## src/rtl/wb_pkg.sv

```systemverilog
// Shared types and default widths for the two-master Wishbone arbiter.
package wb_pkg;

  localparam int WB_ADR_WIDTH = 23;
  localparam int WB_DAT_WIDTH = 8;

  typedef enum logic [1:0] {
    ST_IDLE = 2'd0,
    ST_GNT0 = 2'd1,
    ST_GNT1 = 2'd2
  } arb_state_t;

  typedef struct packed {
    logic                    cyc;
    logic                    stb;
    logic                    we;
    logic [WB_ADR_WIDTH-1:0] adr;
    logic [WB_DAT_WIDTH-1:0] dat;
  } wb_m2s_t;

endpackage

```

## src/rtl/wb_arbiter_2m_if.sv

```systemverilog
// Wishbone classic point-to-point bundle; dat_w flows master->slave, dat_r slave->master.
interface wb_arbiter_2m_if import wb_pkg::*; #(
  parameter int ADR_WIDTH = WB_ADR_WIDTH,
  parameter int DAT_WIDTH = WB_DAT_WIDTH
) ();

  logic                 cyc;
  logic                 stb;
  logic                 we;
  logic [ADR_WIDTH-1:0] adr;
  logic [DAT_WIDTH-1:0] dat_w;
  logic [DAT_WIDTH-1:0] dat_r;
  logic                 ack;
  logic                 err;
  logic                 rty;

  modport master (
    output cyc, stb, we, adr, dat_w,
    input  dat_r, ack, err, rty
  );

  modport slave (
    input  cyc, stb, we, adr, dat_w,
    output dat_r, ack, err, rty
  );

endinterface

```

## src/rtl/wb_arbiter_2m_watchdog.sv

```systemverilog
// Stall watchdog: counts unterminated strobed cycles and raises a sticky abort at the limit.
module wb_watchdog #(
  parameter int TIMEOUT_CYCLES = 255
) (
  input  logic clk_i,
  input  logic rst_ni,
  input  logic busy,
  input  logic term,
  input  logic state_chg,
  output logic timeout,
  output logic abort
);

  localparam int CntW = $clog2(TIMEOUT_CYCLES + 1);
  localparam logic [CntW-1:0] Limit = CntW'(TIMEOUT_CYCLES);

  logic [CntW-1:0] cnt_q;
  logic            abort_q;

  assign timeout = (cnt_q == Limit);
  assign abort   = abort_q | timeout;

  // The timeout cycle itself clears the counter so err is a single-cycle pulse.
  always_ff @(posedge clk_i or negedge rst_ni) begin
    if (!rst_ni) begin
      cnt_q   <= '0;
      abort_q <= 1'b0;
    end else begin
      if (term || state_chg || timeout) begin
        cnt_q <= '0;
      end else if (busy) begin
        cnt_q <= cnt_q + 1'b1;
      end
      if (state_chg) begin
        abort_q <= 1'b0;
      end else if (timeout) begin
        abort_q <= 1'b1;
      end
    end
  end

endmodule

```

## src/rtl/wb_arbiter_2m.sv

```systemverilog
// Round-robin arbiter giving two Wishbone masters a shared slave with zero-dead-cycle handover.
// Optional stall watchdog is compiled in with `define WB_ARB_WATCHDOG_EN.
module wb_arbiter_2m import wb_pkg::*; #(
  parameter int ADR_WIDTH      = WB_ADR_WIDTH,
  parameter int DAT_WIDTH      = WB_DAT_WIDTH,
  parameter int TIMEOUT_CYCLES = 255
) (
  input  logic                   clk_i,
  input  logic                   rst_ni,
  wb_arbiter_2m_if.slave         m0,
  wb_arbiter_2m_if.slave         m1,
  wb_arbiter_2m_if.master        s,
  output logic [1:0]             gnt_o
);

  if (TIMEOUT_CYCLES < 2) begin : g_bad_timeout
    $error("wb_arbiter_2m: TIMEOUT_CYCLES must be at least 2");
  end

  arb_state_t state_q, state_d;
  logic       last_q;

  logic                 sel_cyc;
  logic                 sel_stb;
  logic                 sel_we;
  logic [ADR_WIDTH-1:0] sel_adr;
  logic [DAT_WIDTH-1:0] sel_dat;

  logic abort;
  logic wd_timeout;

  // last_q tracks the most recent owner so a tie from idle goes to the other master.
  always_ff @(posedge clk_i or negedge rst_ni) begin
    if (!rst_ni) begin
      state_q <= ST_IDLE;
      last_q  <= 1'b1;
    end else begin
      state_q <= state_d;
      if (state_d == ST_GNT0) begin
        last_q <= 1'b0;
      end else if (state_d == ST_GNT1) begin
        last_q <= 1'b1;
      end
    end
  end

  always_comb begin
    state_d = state_q;
    gnt_o   = 2'b00;
    unique case (state_q)
      ST_IDLE: begin
        if (m0.cyc && m1.cyc) begin
          state_d = last_q ? ST_GNT0 : ST_GNT1;
        end else if (m0.cyc) begin
          state_d = ST_GNT0;
        end else if (m1.cyc) begin
          state_d = ST_GNT1;
        end
      end
      ST_GNT0: begin
        gnt_o = 2'b01;
        if (!m0.cyc) begin
          state_d = m1.cyc ? ST_GNT1 : ST_IDLE;
        end
      end
      ST_GNT1: begin
        gnt_o = 2'b10;
        if (!m1.cyc) begin
          state_d = m0.cyc ? ST_GNT0 : ST_IDLE;
        end
      end
      default: state_d = ST_IDLE;
    endcase
  end

  always_comb begin
    sel_cyc = 1'b0;
    sel_stb = 1'b0;
    sel_we  = 1'b0;
    sel_adr = '0;
    sel_dat = '0;
    if (gnt_o[0]) begin
      sel_cyc = m0.cyc;
      sel_stb = m0.stb;
      sel_we  = m0.we;
      sel_adr = m0.adr;
      sel_dat = m0.dat_w;
    end else if (gnt_o[1]) begin
      sel_cyc = m1.cyc;
      sel_stb = m1.stb;
      sel_we  = m1.we;
      sel_adr = m1.adr;
      sel_dat = m1.dat_w;
    end
  end

`ifdef WB_ARB_WATCHDOG_EN
  wb_watchdog #(
    .TIMEOUT_CYCLES(TIMEOUT_CYCLES)
  ) u_watchdog (
    .clk_i    (clk_i),
    .rst_ni   (rst_ni),
    .busy     (s.cyc & s.stb),
    .term     (s.ack | s.err | s.rty),
    .state_chg(state_d != state_q),
    .timeout  (wd_timeout),
    .abort    (abort)
  );
`else
  assign wd_timeout = 1'b0;
  assign abort      = 1'b0;
`endif

  assign s.cyc   = sel_cyc & ~abort;
  assign s.stb   = sel_stb & ~abort;
  assign s.we    = sel_we;
  assign s.adr   = sel_adr;
  assign s.dat_w = sel_dat;

  // Read data is broadcast; terminations reach only the current owner.
  assign m0.dat_r = s.dat_r;
  assign m1.dat_r = s.dat_r;

  assign m0.ack = gnt_o[0] & s.ack & ~abort;
  assign m0.err = gnt_o[0] & (s.err | wd_timeout);
  assign m0.rty = gnt_o[0] & s.rty;
  assign m1.ack = gnt_o[1] & s.ack & ~abort;
  assign m1.err = gnt_o[1] & (s.err | wd_timeout);
  assign m1.rty = gnt_o[1] & s.rty;

endmodule

```

## src/flat_wrapper.sv

```systemverilog
// flat-port wrapper written by rule: the top's interface ports become plain ports
module wb_arbiter_2m_flat import wb_pkg::*;
#(
  parameter int ADR_WIDTH      = WB_ADR_WIDTH,
  parameter int DAT_WIDTH      = WB_DAT_WIDTH,
  parameter int TIMEOUT_CYCLES = 255
)
  (clk_i, rst_ni, gnt_o, m0_cyc, m0_stb, m0_we, m0_adr, m0_dat_w, m0_dat_r, m0_ack, m0_err, m0_rty, m1_cyc, m1_stb, m1_we, m1_adr, m1_dat_w, m1_dat_r, m1_ack, m1_err, m1_rty, s_cyc, s_stb, s_we, s_adr, s_dat_w, s_dat_r, s_ack, s_err, s_rty);
  wb_arbiter_2m_if #(.ADR_WIDTH(ADR_WIDTH), .DAT_WIDTH(DAT_WIDTH)) m0_i ();
  wb_arbiter_2m_if #(.ADR_WIDTH(ADR_WIDTH), .DAT_WIDTH(DAT_WIDTH)) m1_i ();
  wb_arbiter_2m_if #(.ADR_WIDTH(ADR_WIDTH), .DAT_WIDTH(DAT_WIDTH)) s_i ();
  input  logic clk_i;
  input  logic rst_ni;
  output logic [1:0] gnt_o;
  input wire logic [$bits(m0_i.cyc)-1:0] m0_cyc;
  input wire logic [$bits(m0_i.stb)-1:0] m0_stb;
  input wire logic [$bits(m0_i.we)-1:0] m0_we;
  input wire logic [$bits(m0_i.adr)-1:0] m0_adr;
  input wire logic [$bits(m0_i.dat_w)-1:0] m0_dat_w;
  output wire logic [$bits(m0_i.dat_r)-1:0] m0_dat_r;
  output wire logic [$bits(m0_i.ack)-1:0] m0_ack;
  output wire logic [$bits(m0_i.err)-1:0] m0_err;
  output wire logic [$bits(m0_i.rty)-1:0] m0_rty;
  input wire logic [$bits(m1_i.cyc)-1:0] m1_cyc;
  input wire logic [$bits(m1_i.stb)-1:0] m1_stb;
  input wire logic [$bits(m1_i.we)-1:0] m1_we;
  input wire logic [$bits(m1_i.adr)-1:0] m1_adr;
  input wire logic [$bits(m1_i.dat_w)-1:0] m1_dat_w;
  output wire logic [$bits(m1_i.dat_r)-1:0] m1_dat_r;
  output wire logic [$bits(m1_i.ack)-1:0] m1_ack;
  output wire logic [$bits(m1_i.err)-1:0] m1_err;
  output wire logic [$bits(m1_i.rty)-1:0] m1_rty;
  output wire logic [$bits(s_i.cyc)-1:0] s_cyc;
  output wire logic [$bits(s_i.stb)-1:0] s_stb;
  output wire logic [$bits(s_i.we)-1:0] s_we;
  output wire logic [$bits(s_i.adr)-1:0] s_adr;
  output wire logic [$bits(s_i.dat_w)-1:0] s_dat_w;
  input wire logic [$bits(s_i.dat_r)-1:0] s_dat_r;
  input wire logic [$bits(s_i.ack)-1:0] s_ack;
  input wire logic [$bits(s_i.err)-1:0] s_err;
  input wire logic [$bits(s_i.rty)-1:0] s_rty;
  assign m0_i.cyc = m0_cyc;
  assign m0_i.stb = m0_stb;
  assign m0_i.we = m0_we;
  assign m0_i.adr = m0_adr;
  assign m0_i.dat_w = m0_dat_w;
  assign m0_dat_r = m0_i.dat_r;
  assign m0_ack = m0_i.ack;
  assign m0_err = m0_i.err;
  assign m0_rty = m0_i.rty;
  assign m1_i.cyc = m1_cyc;
  assign m1_i.stb = m1_stb;
  assign m1_i.we = m1_we;
  assign m1_i.adr = m1_adr;
  assign m1_i.dat_w = m1_dat_w;
  assign m1_dat_r = m1_i.dat_r;
  assign m1_ack = m1_i.ack;
  assign m1_err = m1_i.err;
  assign m1_rty = m1_i.rty;
  assign s_cyc = s_i.cyc;
  assign s_stb = s_i.stb;
  assign s_we = s_i.we;
  assign s_adr = s_i.adr;
  assign s_dat_w = s_i.dat_w;
  assign s_i.dat_r = s_dat_r;
  assign s_i.ack = s_ack;
  assign s_i.err = s_err;
  assign s_i.rty = s_rty;
  wb_arbiter_2m #(.ADR_WIDTH(ADR_WIDTH), .DAT_WIDTH(DAT_WIDTH), .TIMEOUT_CYCLES(TIMEOUT_CYCLES)) u_core (.clk_i(clk_i), .rst_ni(rst_ni), .m0(m0_i), .m1(m1_i), .s(s_i), .gnt_o(gnt_o));
endmodule
```

## config.mk

```make
export PLATFORM = ihp-sg13g2
export DESIGN_NAME = wb_arbiter_2m_flat
export DESIGN_NICKNAME = d
export VERILOG_FILES = /design/src/rtl/wb_pkg.sv /design/src/rtl/wb_arbiter_2m_if.sv /design/src/rtl/wb_arbiter_2m_watchdog.sv /design/src/rtl/wb_arbiter_2m.sv /design/src/flat_wrapper.sv
export SDC_FILE = /design/constraint.sdc
export NUM_CORES = 1
export LEC_CHECK = 0
export BUFFER_PORTS_ARGS = -buffer_cell sg13g2_buf_2
export CAP_MARGIN = 20
export CORE_AREA = 20 20 83 86
export DETAILED_ROUTE_END_ITERATION = 8
export DIE_AREA = 0 0 103 106
export GPL_ROUTABILITY_DRIVEN = 0
export PLACE_DENSITY = 0.86
export SYNTH_ARGS = -nofsm -noshare
export SYNTH_HDL_FRONTEND = slang
export SYNTH_SLANG_ARGS = --single-unit
export TNS_END_PERCENT = 20
```

## constraint.sdc

```tcl
create_clock -name clk_i -period 1.77 [get_ports clk_i]
set_input_delay 0.177 -clock clk_i [delete_from_list [all_inputs] [get_ports clk_i]]
set_output_delay 0.177 -clock clk_i [all_outputs]
set_load 0.01 [all_outputs]
```

==> impl_metrics.ini, run 1 <==
[run_status]
outcome = completed

[logic_synthesis]
yosys-stat-area_sq_um = 1170
syn_inst = 117
synth.ff_latch_count = 3
syn-mean-instance-area_sq_um = 10.0
simple_gate_portion_of_the_synthesized_area_pct = 13.2
yosys.cell_types.count = 15
synth_seq_area_share_pct = 12.5
synth.area.mux_share_pct = 0
synthXorXnorAreaFrac_pct = 0
synth_compound_area_share_pct = 34.5
synthesis.nets = 198
synth-warning-count = 1
dominant_combinational_cell_family_by_area_after_synthesis = buffers and inverters
netlist_area_sq_um = 1170

[place]
dp.final_hpwl_mm = 4.89
postPlaceCellArea_sq_um = 2010
placedCellCount = 218
portBuffers = 114
post-place-ws_ps = 594

[pwr]
vdd.ir_drop.worst_uv = 3170
reg_power_share_pct = 22.5
totalPowerFinal_mw = 0.521
p_sw_mw = 0.205
share_clk_of_total_power_pct = 10.9
swShare_pct = 39.4
combinationalPowerShare_pct = 66.5
power_report.internal_total_mw = 0.315
power.density_cell_area_nw_per_um2 = 255
cellLeakagePower_nw = 120

[cts]
path_clk_slew_ps = 30
root_cell_of_the_clock_tree = buf_2
clock_latency_ps = 140
ctsHtreeMaxLevel = 1
post_cts.resized_instances = 0
cts_made_buffers = 3
tritoncts = built
clkSinkCount = 3
hold_buffers = 0
post-cts-setup-buffers = 0
cts_buffer_depth = 2

[die]
die_width_um = 103
die_h_um = 106
initial_core_util_pct = 31.1
tap_cells = 0
io_pins = 139
die_ar_sq_um = 10900
row_count = 16
coreArea_sq_um = 3770

[timing]
hold-worst-slack_ps = 218
postLayoutSetupSlackWorst_ps = 452
slew_viol_final = 0
rsz_0062_raised_after_global_routing = false
tightestPinTransition_ps = 152
period_minus_slack_ps = 1320
post-route-period-util_pct = 74.4
hold_violations = 0
setup_viol = 0
fmax_mhz = 759
timing.clock.skew_ps = 2.39
pins_over_their_fanout_limit = 0
setup_total_negative_slack_ps = 0
slew-limit-headroom_pct = 93.9

[final_layout]
post-route-util_pct = 54.2
finish.instance_area_sq_um = 2040
post_layout_nonfiller_instances = 222
antennaDiodeCount = 0
fraction_of_layout_cells_with_a_size_suffix_above_1_pct = 53.6
layout.filler_cells = 245
synthToLayoutAreaGrowth_pct = 74.2
nets = 304

[route]
post-route-drc-count = 0
detailedRoute.firstPassIterationCount = 4
drtAntennaViolNets = 0
vias = 1027
detail_route.iter0.violations = 29
detail_route.vias_per_cell = 4.63
wire_per_inst_um = 24.0
detailed_route_wire_length_mm = 5.32

[global_route]
globalRouteTotalUtil_pct = 6.43
antenna_found_initial = 0
grt_pass1_wl_mm = 7.55
grt_pass1_vias = 1079
grt_max_degree = 9
grt_remaining_overflow = 0

[worst_setup_path]
r2r-start = u_core.state_q[1]$_DFF_PN0_
timing.critical_path.to_type = output pin
crit_arrival_ps = 1140
worst_setup_path_startpoint = u_core.state_q[1]$_DFF_PN0_
criticalPathCategory = flop to output pin
critical_path_required_ps = 1590
timing.critical_path.fanout_max = 8
setup.worst_path.start_class = flop

[job]
max-cap-violations = 0

[min_path]
timing.hold.worst.class = input pin to asynchronous set/reset pin
## power groups by stage
stage / combinational (mW) / sequential, mW / clock (mW)
floorplan: 0.213 / 0.116 / 0
global placement: 0.344 / 0.118 / 0
detailed placement: 0.347 / 0.118 / 0
CTS: 0.348 / 0.117 / 0.0575
global route: 0.380 / 0.120 / 0.0609
finish: 0.346 / 0.117 / 0.0569
## cell usage in the layout, fill, tap and decap left out
cell type / synthesis / layout
buf_2: 2 / 117
inv_1: 35 / 36
a22oi_1: 34 / 34
buf_1: 16 / 11
and2_1: 7 / 7
nor2_1: 3 / 3
a21oi_1: 3 / 3
dfrbpq_1: 3 / 3
nand2b_1: 2 / 2
nor2b_2: 2 / 2
nor2b_1: 1 / 1
or2_1: 1 / 1
o21ai_1: 1 / 1
nand2_1: 1 / 1
## cells in the mapped netlist
| library cell | count | area (sq um) |
|---|---|---|
| nor2b_1 | 1 | 9.07 |
| nand2_1 | 1 | 7.26 |
| nand2b_1 | 2 | 18.1 |
| a21oi_1 | 3 | 27.2 |
| buf_1 | 16 | 116 |
| o21ai_1 | 1 | 9.07 |
| nor2_1 | 3 | 21.8 |
| buf_8 | 6 | 142 |
| dfrbpq_1 | 3 | 147 |
| or2_1 | 1 | 9.07 |
| a22oi_1 | 34 | 369 |
| inv_1 | 35 | 191 |
| buf_2 | 2 | 18.1 |
| nor2b_2 | 2 | 25.4 |
| and2_1 | 7 | 63.5 |
## critical path, cell delays in order (launching register included)
cell and delay (ps):
dfrbpq_1 230, nor2b_2 170, buf_1 180, buf_1 190, a22oi_1 110, inv_1 40, buf_2 80
## cells by family after synthesis
| group | after synthesis |
|---|---|
| AOI/OAI and AO/OA | 38 |
| DFF | 3 |
| and+or+nand+nor | 17 |
| buffers and inverters | 59 |
## cell type report
cell class	instances	area, sq um	area share (%)
Inverter	35	191	9.32
Clock inverter	1	5.44	0.266
Sequential cell	3	147	7.19
Multi-Input combinational cell	55	561	27.4
Clock buffer	3	27.2	1.33
Timing Repair Buffer	125	1110	54.5
## final timing paths
path / slack (ps) / endpoint / cells past startpoint
max in group asynchronous: 1530 / u_core.state_q[0]$_DFF_PN0_ / 1
max reg2reg: 1160 / u_core.state_q[1]$_DFF_PN0_ / 3
min reg2reg: 330 / u_core.last_q$_DFFE_PN1P_ / 2
min: 220 / u_core.state_q[1]$_DFF_PN0_ / 1
max: 450 / s_adr[11] / 6
min in group clk_i: 220 / u_core.state_q[0]$_DFF_PN0_ / 2
## sequential cells by signal (all words and copies together) (netlist names)
register        flops
u_core.state_q      2
u_core.last_q       1
## layer usage
layer | routed length [um] | global-route usage, %
Metal4 | 10 | 0
Metal3 | 2990 | 12.1
Metal5 | 0 | 0
Metal2 | 2320 | 13.8
(Power assumes the default switching activity.)
==> run 2: changes to the inputs <==
Settings changed: ABC_AREA set to 1, CORE_AREA 20 20 83 86 to unset, CORE_MARGIN set to 20, CORE_UTILIZATION set to 31, DIE_AREA 0 0 103 106 to unset, PLACE_DENSITY 0.86 to 0.82.
Clock period 1.77 ns to 1.3 ns, I/O delays scaled along.
==> run 2 against run 1 <==
Sequential cell count stayed put. Sequential share of layout area is 0.69 points lower. Global-route usage is 0.23 points higher. Clock-buffer cell count stayed put. Design area is 11% higher. First-iteration DRC count is 100% higher.
==> impl_metrics.ini, run 2 <==
[final_layout]
nets = 347
multi_input_gate_area_sq_um = 726
post-route-util_pct = 57.3
layout_common_cells = 117 x buf_2, 45 x nand2_1, 42 x inv_1, 33 x o21ai_1, 11 x buf_1
synthToLayoutAreaGrowth_pct = 68.4
fraction_of_layout_cells_with_a_size_suffix_above_1_pct = 45.7
post_layout_nonfiller_instances = 265
antennaDiodeCount = 0
registers.top_by_ff_count = u_core.state_q
largest_register_ffs = 2
layout.filler_cells = 267
layout.cells.most_common = buf_2
finish.instance_area_sq_um = 2260
reg.largest.list = u_core.state_q x2, u_core.last_q x1
ff_latch_area_sq_um = 147

[place]
post-place-ws_ps = 297
dp.final_hpwl_mm = 5.12
portBuffers = 114
postPlaceCellArea_sq_um = 2230
placedCellCount = 261

[global_route]
grt_remaining_overflow = 0
grt_max_degree = 9
grt_pass1_wl_mm = 7.85
grt_pass1_vias = 1144
antenna_found_initial = 0
globalRouteTotalUtil_pct = 6.67

[timing]
timing.clock.skew_ps = 1.31
post-route-period-util_pct = 87.4
setup_viol = 0
hold-worst-slack_ps = 178
rsz_0062_raised_after_global_routing = false
tightestPinTransition_ps = 172
fmax_mhz = 880
setup_total_negative_slack_ps = 0
postLayoutSetupSlackWorst_ps = 164
hold_violations = 0
period_minus_slack_ps = 1140
slew_viol_final = 0
slew-limit-headroom_pct = 93.1
pins_over_their_fanout_limit = 0

[cts]
clock_latency_ps = 140
root_cell_of_the_clock_tree = buf_2
cts_buffer_depth = 2
clkSinkCount = 3
tritoncts = built
ctsHtreeMaxLevel = 1
post-cts-setup-buffers = 0
path_clk_slew_ps = 30
cts_made_buffers = 3
post_cts.resized_instances = 0
hold_buffers = 0

[die]
tap_cells = 0
die_ar_sq_um = 11200
die_width_um = 106
row_count = 16
die_h_um = 106
io_pins = 139
initial_core_util_pct = 34.0
coreArea_sq_um = 3950

[pwr]
power.density_cell_area_nw_per_um2 = 636
cellLeakagePower_nw = 116
totalPowerFinal_mw = 1.44
vdd.ir_drop.worst_uv = 14800

[min_path]
timing.hold.worst.class = input pin to asynchronous set/reset pin

[route]
detail_route.vias_per_cell = 4.33
wire_per_inst_um = 21.3
detailedRoute.firstPassIterationCount = 4
drtAntennaViolNets = 0
post-route-drc-count = 0
vias = 1148
detail_route.iter0.violations = 59
detailed_route_wire_length_mm = 5.64

[worst_setup_path]
rr_endpoint = u_core.last_q$_DFFE_PN1P_
r2r.worst_path.cells = 9
critPathCapture = s_adr[21]
criticalPathCategory = flop to output pin
crit_arrival_ps = 1010
timing.critical_path.to_type = output pin
timing.critical_path.fanout_max = 8
setup.reg_to_reg.worst_slack_ps = 360
worst_setup_path_startpoint = u_core.state_q[1]$_DFF_PN0_
r2r-start = u_core.state_q[0]$_DFF_PN0_
critical_path_required_ps = 1170
setup.worst_path.start_class = flop

[logic_synthesis]
syn-mean-instance-area_sq_um = 8.44
synth_largest_type_area_fraction_pct = 24.3
synthTopCellsByCount = 45 x nand2_1, 41 x inv_1, 33 x o21ai_1
synth-warning-count = 1
ys_dominant_reg_cell = dfrbpq_1
synth.ff_latch_count = 3
post_synth_main_area_contributors = nand2_1 24%, o21ai_1 22%, inv_1 17%, dfrbpq_1 11%, buf_1 8.6%
syn_inst = 159
yosysMostFrequentCell = nand2_1
synth_seq_area_share_pct = 10.9
yosys.cell_types.count = 15
synth_area_leader_cell = nand2_1
netlist_area_sq_um = 1340
synthesis.nets = 240

[run_status]
outcome = completed

[job]
max-cap-violations = 0
[run 2: changes by cell type after synthesis, moves of 2 or more]
cell     change
nand3_1      +2
a22oi_1     -34
and2_1       -7
nor2_1       +4
o21ai_1     +32
nand2_1     +44
inv_1        +6
a21oi_1      -3
nor2b_2      -2
buf_8        -3
[run 2: logic make-up after synthesis]
kind of cell	synth area share (%)
compound gates	22.3
flops	10.9
buf+inv	35.0
simple gates	31.8
[run 2: layout make-up]
class	instances	area share (%)
clock buffer	3	1.20
clock inverter	1	0.241
inverter	43	10.7
multi-input combinational	90	32.1
sequential	3	6.50
timing repair buffer	125	49.3
[run 2: worst min path at each step]
stage,end,slack [ps],cells past startpoint
after floorplan,u_core.last_q$_DFFE_PN1P_,230,0
after global placement,m1_dat_r[4],260,0
after detailed placement,m1_dat_r[4],260,0
after CTS,u_core.last_q$_DFFE_PN1P_,170,1
after global routing,u_core.last_q$_DFFE_PN1P_,170,1
final,u_core.last_q$_DFFE_PN1P_,180,1
[run 2: worst max-delay path, cell delays in order, from the launching register on]
cell and delay, ps:
dfrbpq_1 210, nand2_1 140, buf_1 140, buf_1 150, o21ai_1 120, buf_2 110
[run 2: report_power, final]
group | internal [mW] | switching [mW]
logic | 0.489 | 0.659
clock network | 0.0473 | 0.0311
registers | 0.188 | 0.0224
[run 2: per-layer routing]
metal	track usage [%]	routed length [um]	vias to the layer above
Metal1	-	-	660
Metal4	0.0443	162	0
Metal5	0	0	-
Metal2	16.9	3060	463
Metal3	10.6	2420	25
==> run 3: changes to the inputs <==
Settings changed: REMOVE_ABC_BUFFERS set to 1.
==> run 3 against run 2 <==
Routed wire length up 2.4%. Non-clock buffer count is 1 lower. Design area up 0.16%. Core utilization rose by 0.092 points.
==> impl_metrics.ini, run 3 (synthesis gave the netlist of run 2 again) <==
[run_status]
outcome = completed

[worst_setup_path]
critical_path.top_delay_family = buffers and inverters
timing.critical_path.to_type = output pin
timing.critical_path.fanout_max = 8
setup.worst_path.start_class = flop
cell_with_the_biggest_individual_delay_on_the_critical_path = dfrbpq_1
timing.critical_path.slowest_cell_delay_ps = 200
crit_arrival_ps = 1010
worstPathCellList = inv_4 -> nor2_2 -> buf_1 -> buf_2 -> nand2_1 -> o21ai_1 -> buf_2
worst-path-stages = 7
critical_path_required_ps = 1170
r2r.worst_path.cells = 7
critical_path.n_buffers_inverters = 4
criticalPathCategory = flop to output pin
critical-path-top-cell-by-count = buf_2

[final_layout]
reg.largest.list = u_core.state_q x2, u_core.last_q x1
nets = 346
fraction_of_layout_cells_with_a_size_suffix_above_1_pct = 47.0
largest_register_ffs = 2
antennaDiodeCount = 0
layout_common_cells = 119 x buf_2, 45 x nand2_1, 42 x inv_1, 33 x o21ai_1
post-route-util_pct = 57.4
synthToLayoutAreaGrowth_pct = 68.6
layout.cells.most_common = buf_2
post_layout_nonfiller_instances = 264
layout.filler_cells = 261
registers.top_by_ff_count = u_core.state_q

[timing]
slew_viol_final = 0
timing.clock.skew_ps = 0.912
period_minus_slack_ps = 1140
pins_over_their_fanout_limit = 0
setup_viol = 0
hold_violations = 0
tightestPinTransition_ps = 161
slew-limit-headroom_pct = 93.6
rsz_0062_raised_after_global_routing = false
setup_total_negative_slack_ps = 0
fmax_mhz = 879
post-route-period-util_pct = 87.5

[cts]
hold_buffers = 0
cts_buffer_depth = 2
ctsHtreeMaxLevel = 1
tritoncts = built
clkSinkCount = 3
clock_latency_ps = 140
cts_made_buffers = 3
path_clk_slew_ps = 30
root_cell_of_the_clock_tree = buf_2

[place]
dp.final_hpwl_mm = 5.29
placedCellCount = 260
portBuffers = 114

[global_route]
grt_pass1_vias = 1119
grt_max_degree = 9
globalRouteTotalUtil_pct = 6.88
grt_remaining_overflow = 0
antenna_found_initial = 0
grt_pass1_wl_mm = 8.15

[route]
wirelength_metal2_mm = 3.17
drtAntennaViolNets = 0
detailedRoute.firstPassIterationCount = 4
vias = 1104
detailed_route_wire_length_mm = 5.78
wire_per_inst_um = 21.9
detail_route.vias_per_cell = 4.18
metal4_wirelength_um = 12
post-route-drc-count = 0
metal3WireLength_mm = 2.60
detail_route.iter0.violations = 27

[die]
coreArea_sq_um = 3950
io_pins = 139
die_ar_sq_um = 11200
tap_cells = 0
row_count = 16
die_h_um = 106
die_width_um = 106
initial_core_util_pct = 34.0

[pwr]
vdd.ir_drop.worst_uv = 4830
cellLeakagePower_nw = 117
totalPowerFinal_mw = 1.44
power.density_cell_area_nw_per_um2 = 634

[min_path]
timing.hold.worst.class = input pin to asynchronous set/reset pin

[job]
max-cap-violations = 0
[run 3: stage by stage]
stage | hold slack, ps | instance area [sq um] | setup WS [ps]
3_5_place_dp | 260 | 2230 | 226
5_1_grt | 170 | 2260 | 41.5
3_3_place_gp | 260 | 2220 | 303
2_1_floorplan | 227 | 1110 | 106
6_report | 177 | 2260 | 163
4_1_cts | 177 | 2260 | 74.1
[run 3: worst paths after layout]
| path | start | slack, ps | endpoint |
|---|---|---|---|
| worst max-delay path | u_core.state_q[0]$_DFF_PN0_ | 160 | s_dat_w[5] |
| worst min-delay path | rst_ni | 180 | u_core.state_q[0]$_DFF_PN0_ |
| worst max register to register | u_core.state_q[1]$_DFF_PN0_ | 480 | u_core.last_q$_DFFE_PN1P_ |
| worst min register to register | u_core.last_q$_DFFE_PN1P_ | 290 | u_core.last_q$_DFFE_PN1P_ |
| max in group asynchronous | rst_ni | 1100 | u_core.last_q$_DFFE_PN1P_ |
| min in group clk_i | m0_cyc | 200 | u_core.state_q[0]$_DFF_PN0_ |
[run 3: layer usage]
layer   global-route usage (%)  share of wire (%)
Metal2                    17.2                 55
Metal3                    11.1                 45
Metal4                       0               0.21
Metal5                       0                  0
[run 3: worst reg2reg max path, stage by stage, from the launching register on]
cell and delay, ps:
dfrbpq_1 210, nand2_1 170, nand2_1 70, nand2_1 50, nand2_1 40, nand2_1 80
nand3_1 50, nand2_1 40
[run 3: timing repair]
item	CTS	global route
hold endpoints to repair	0	0
gates resized for setup	0	1
setup buffers	0	0
setup endpoints to repair	0	6
[run 3: power by group]
group / switching [mW] / internal [mW]
logic: 0.648 / 0.501
registers: 0.0229 / 0.188
clock network: 0.0291 / 0.0472
total: 0.700 / 0.736
[run 3: area by class of cell]
| class | instances | area, sq um | area share [%] |
|---|---|---|---|
| Sequential cell | 3 | 147 | 6.49 |
| Clock buffer | 3 | 27.2 | 1.20 |
| Multi-Input combinational cell | 90 | 726 | 32.1 |
| Clock inverter | 1 | 5.44 | 0.240 |
| Timing Repair Buffer | 124 | 1120 | 49.4 |
| Inverter | 43 | 241 | 10.7 |
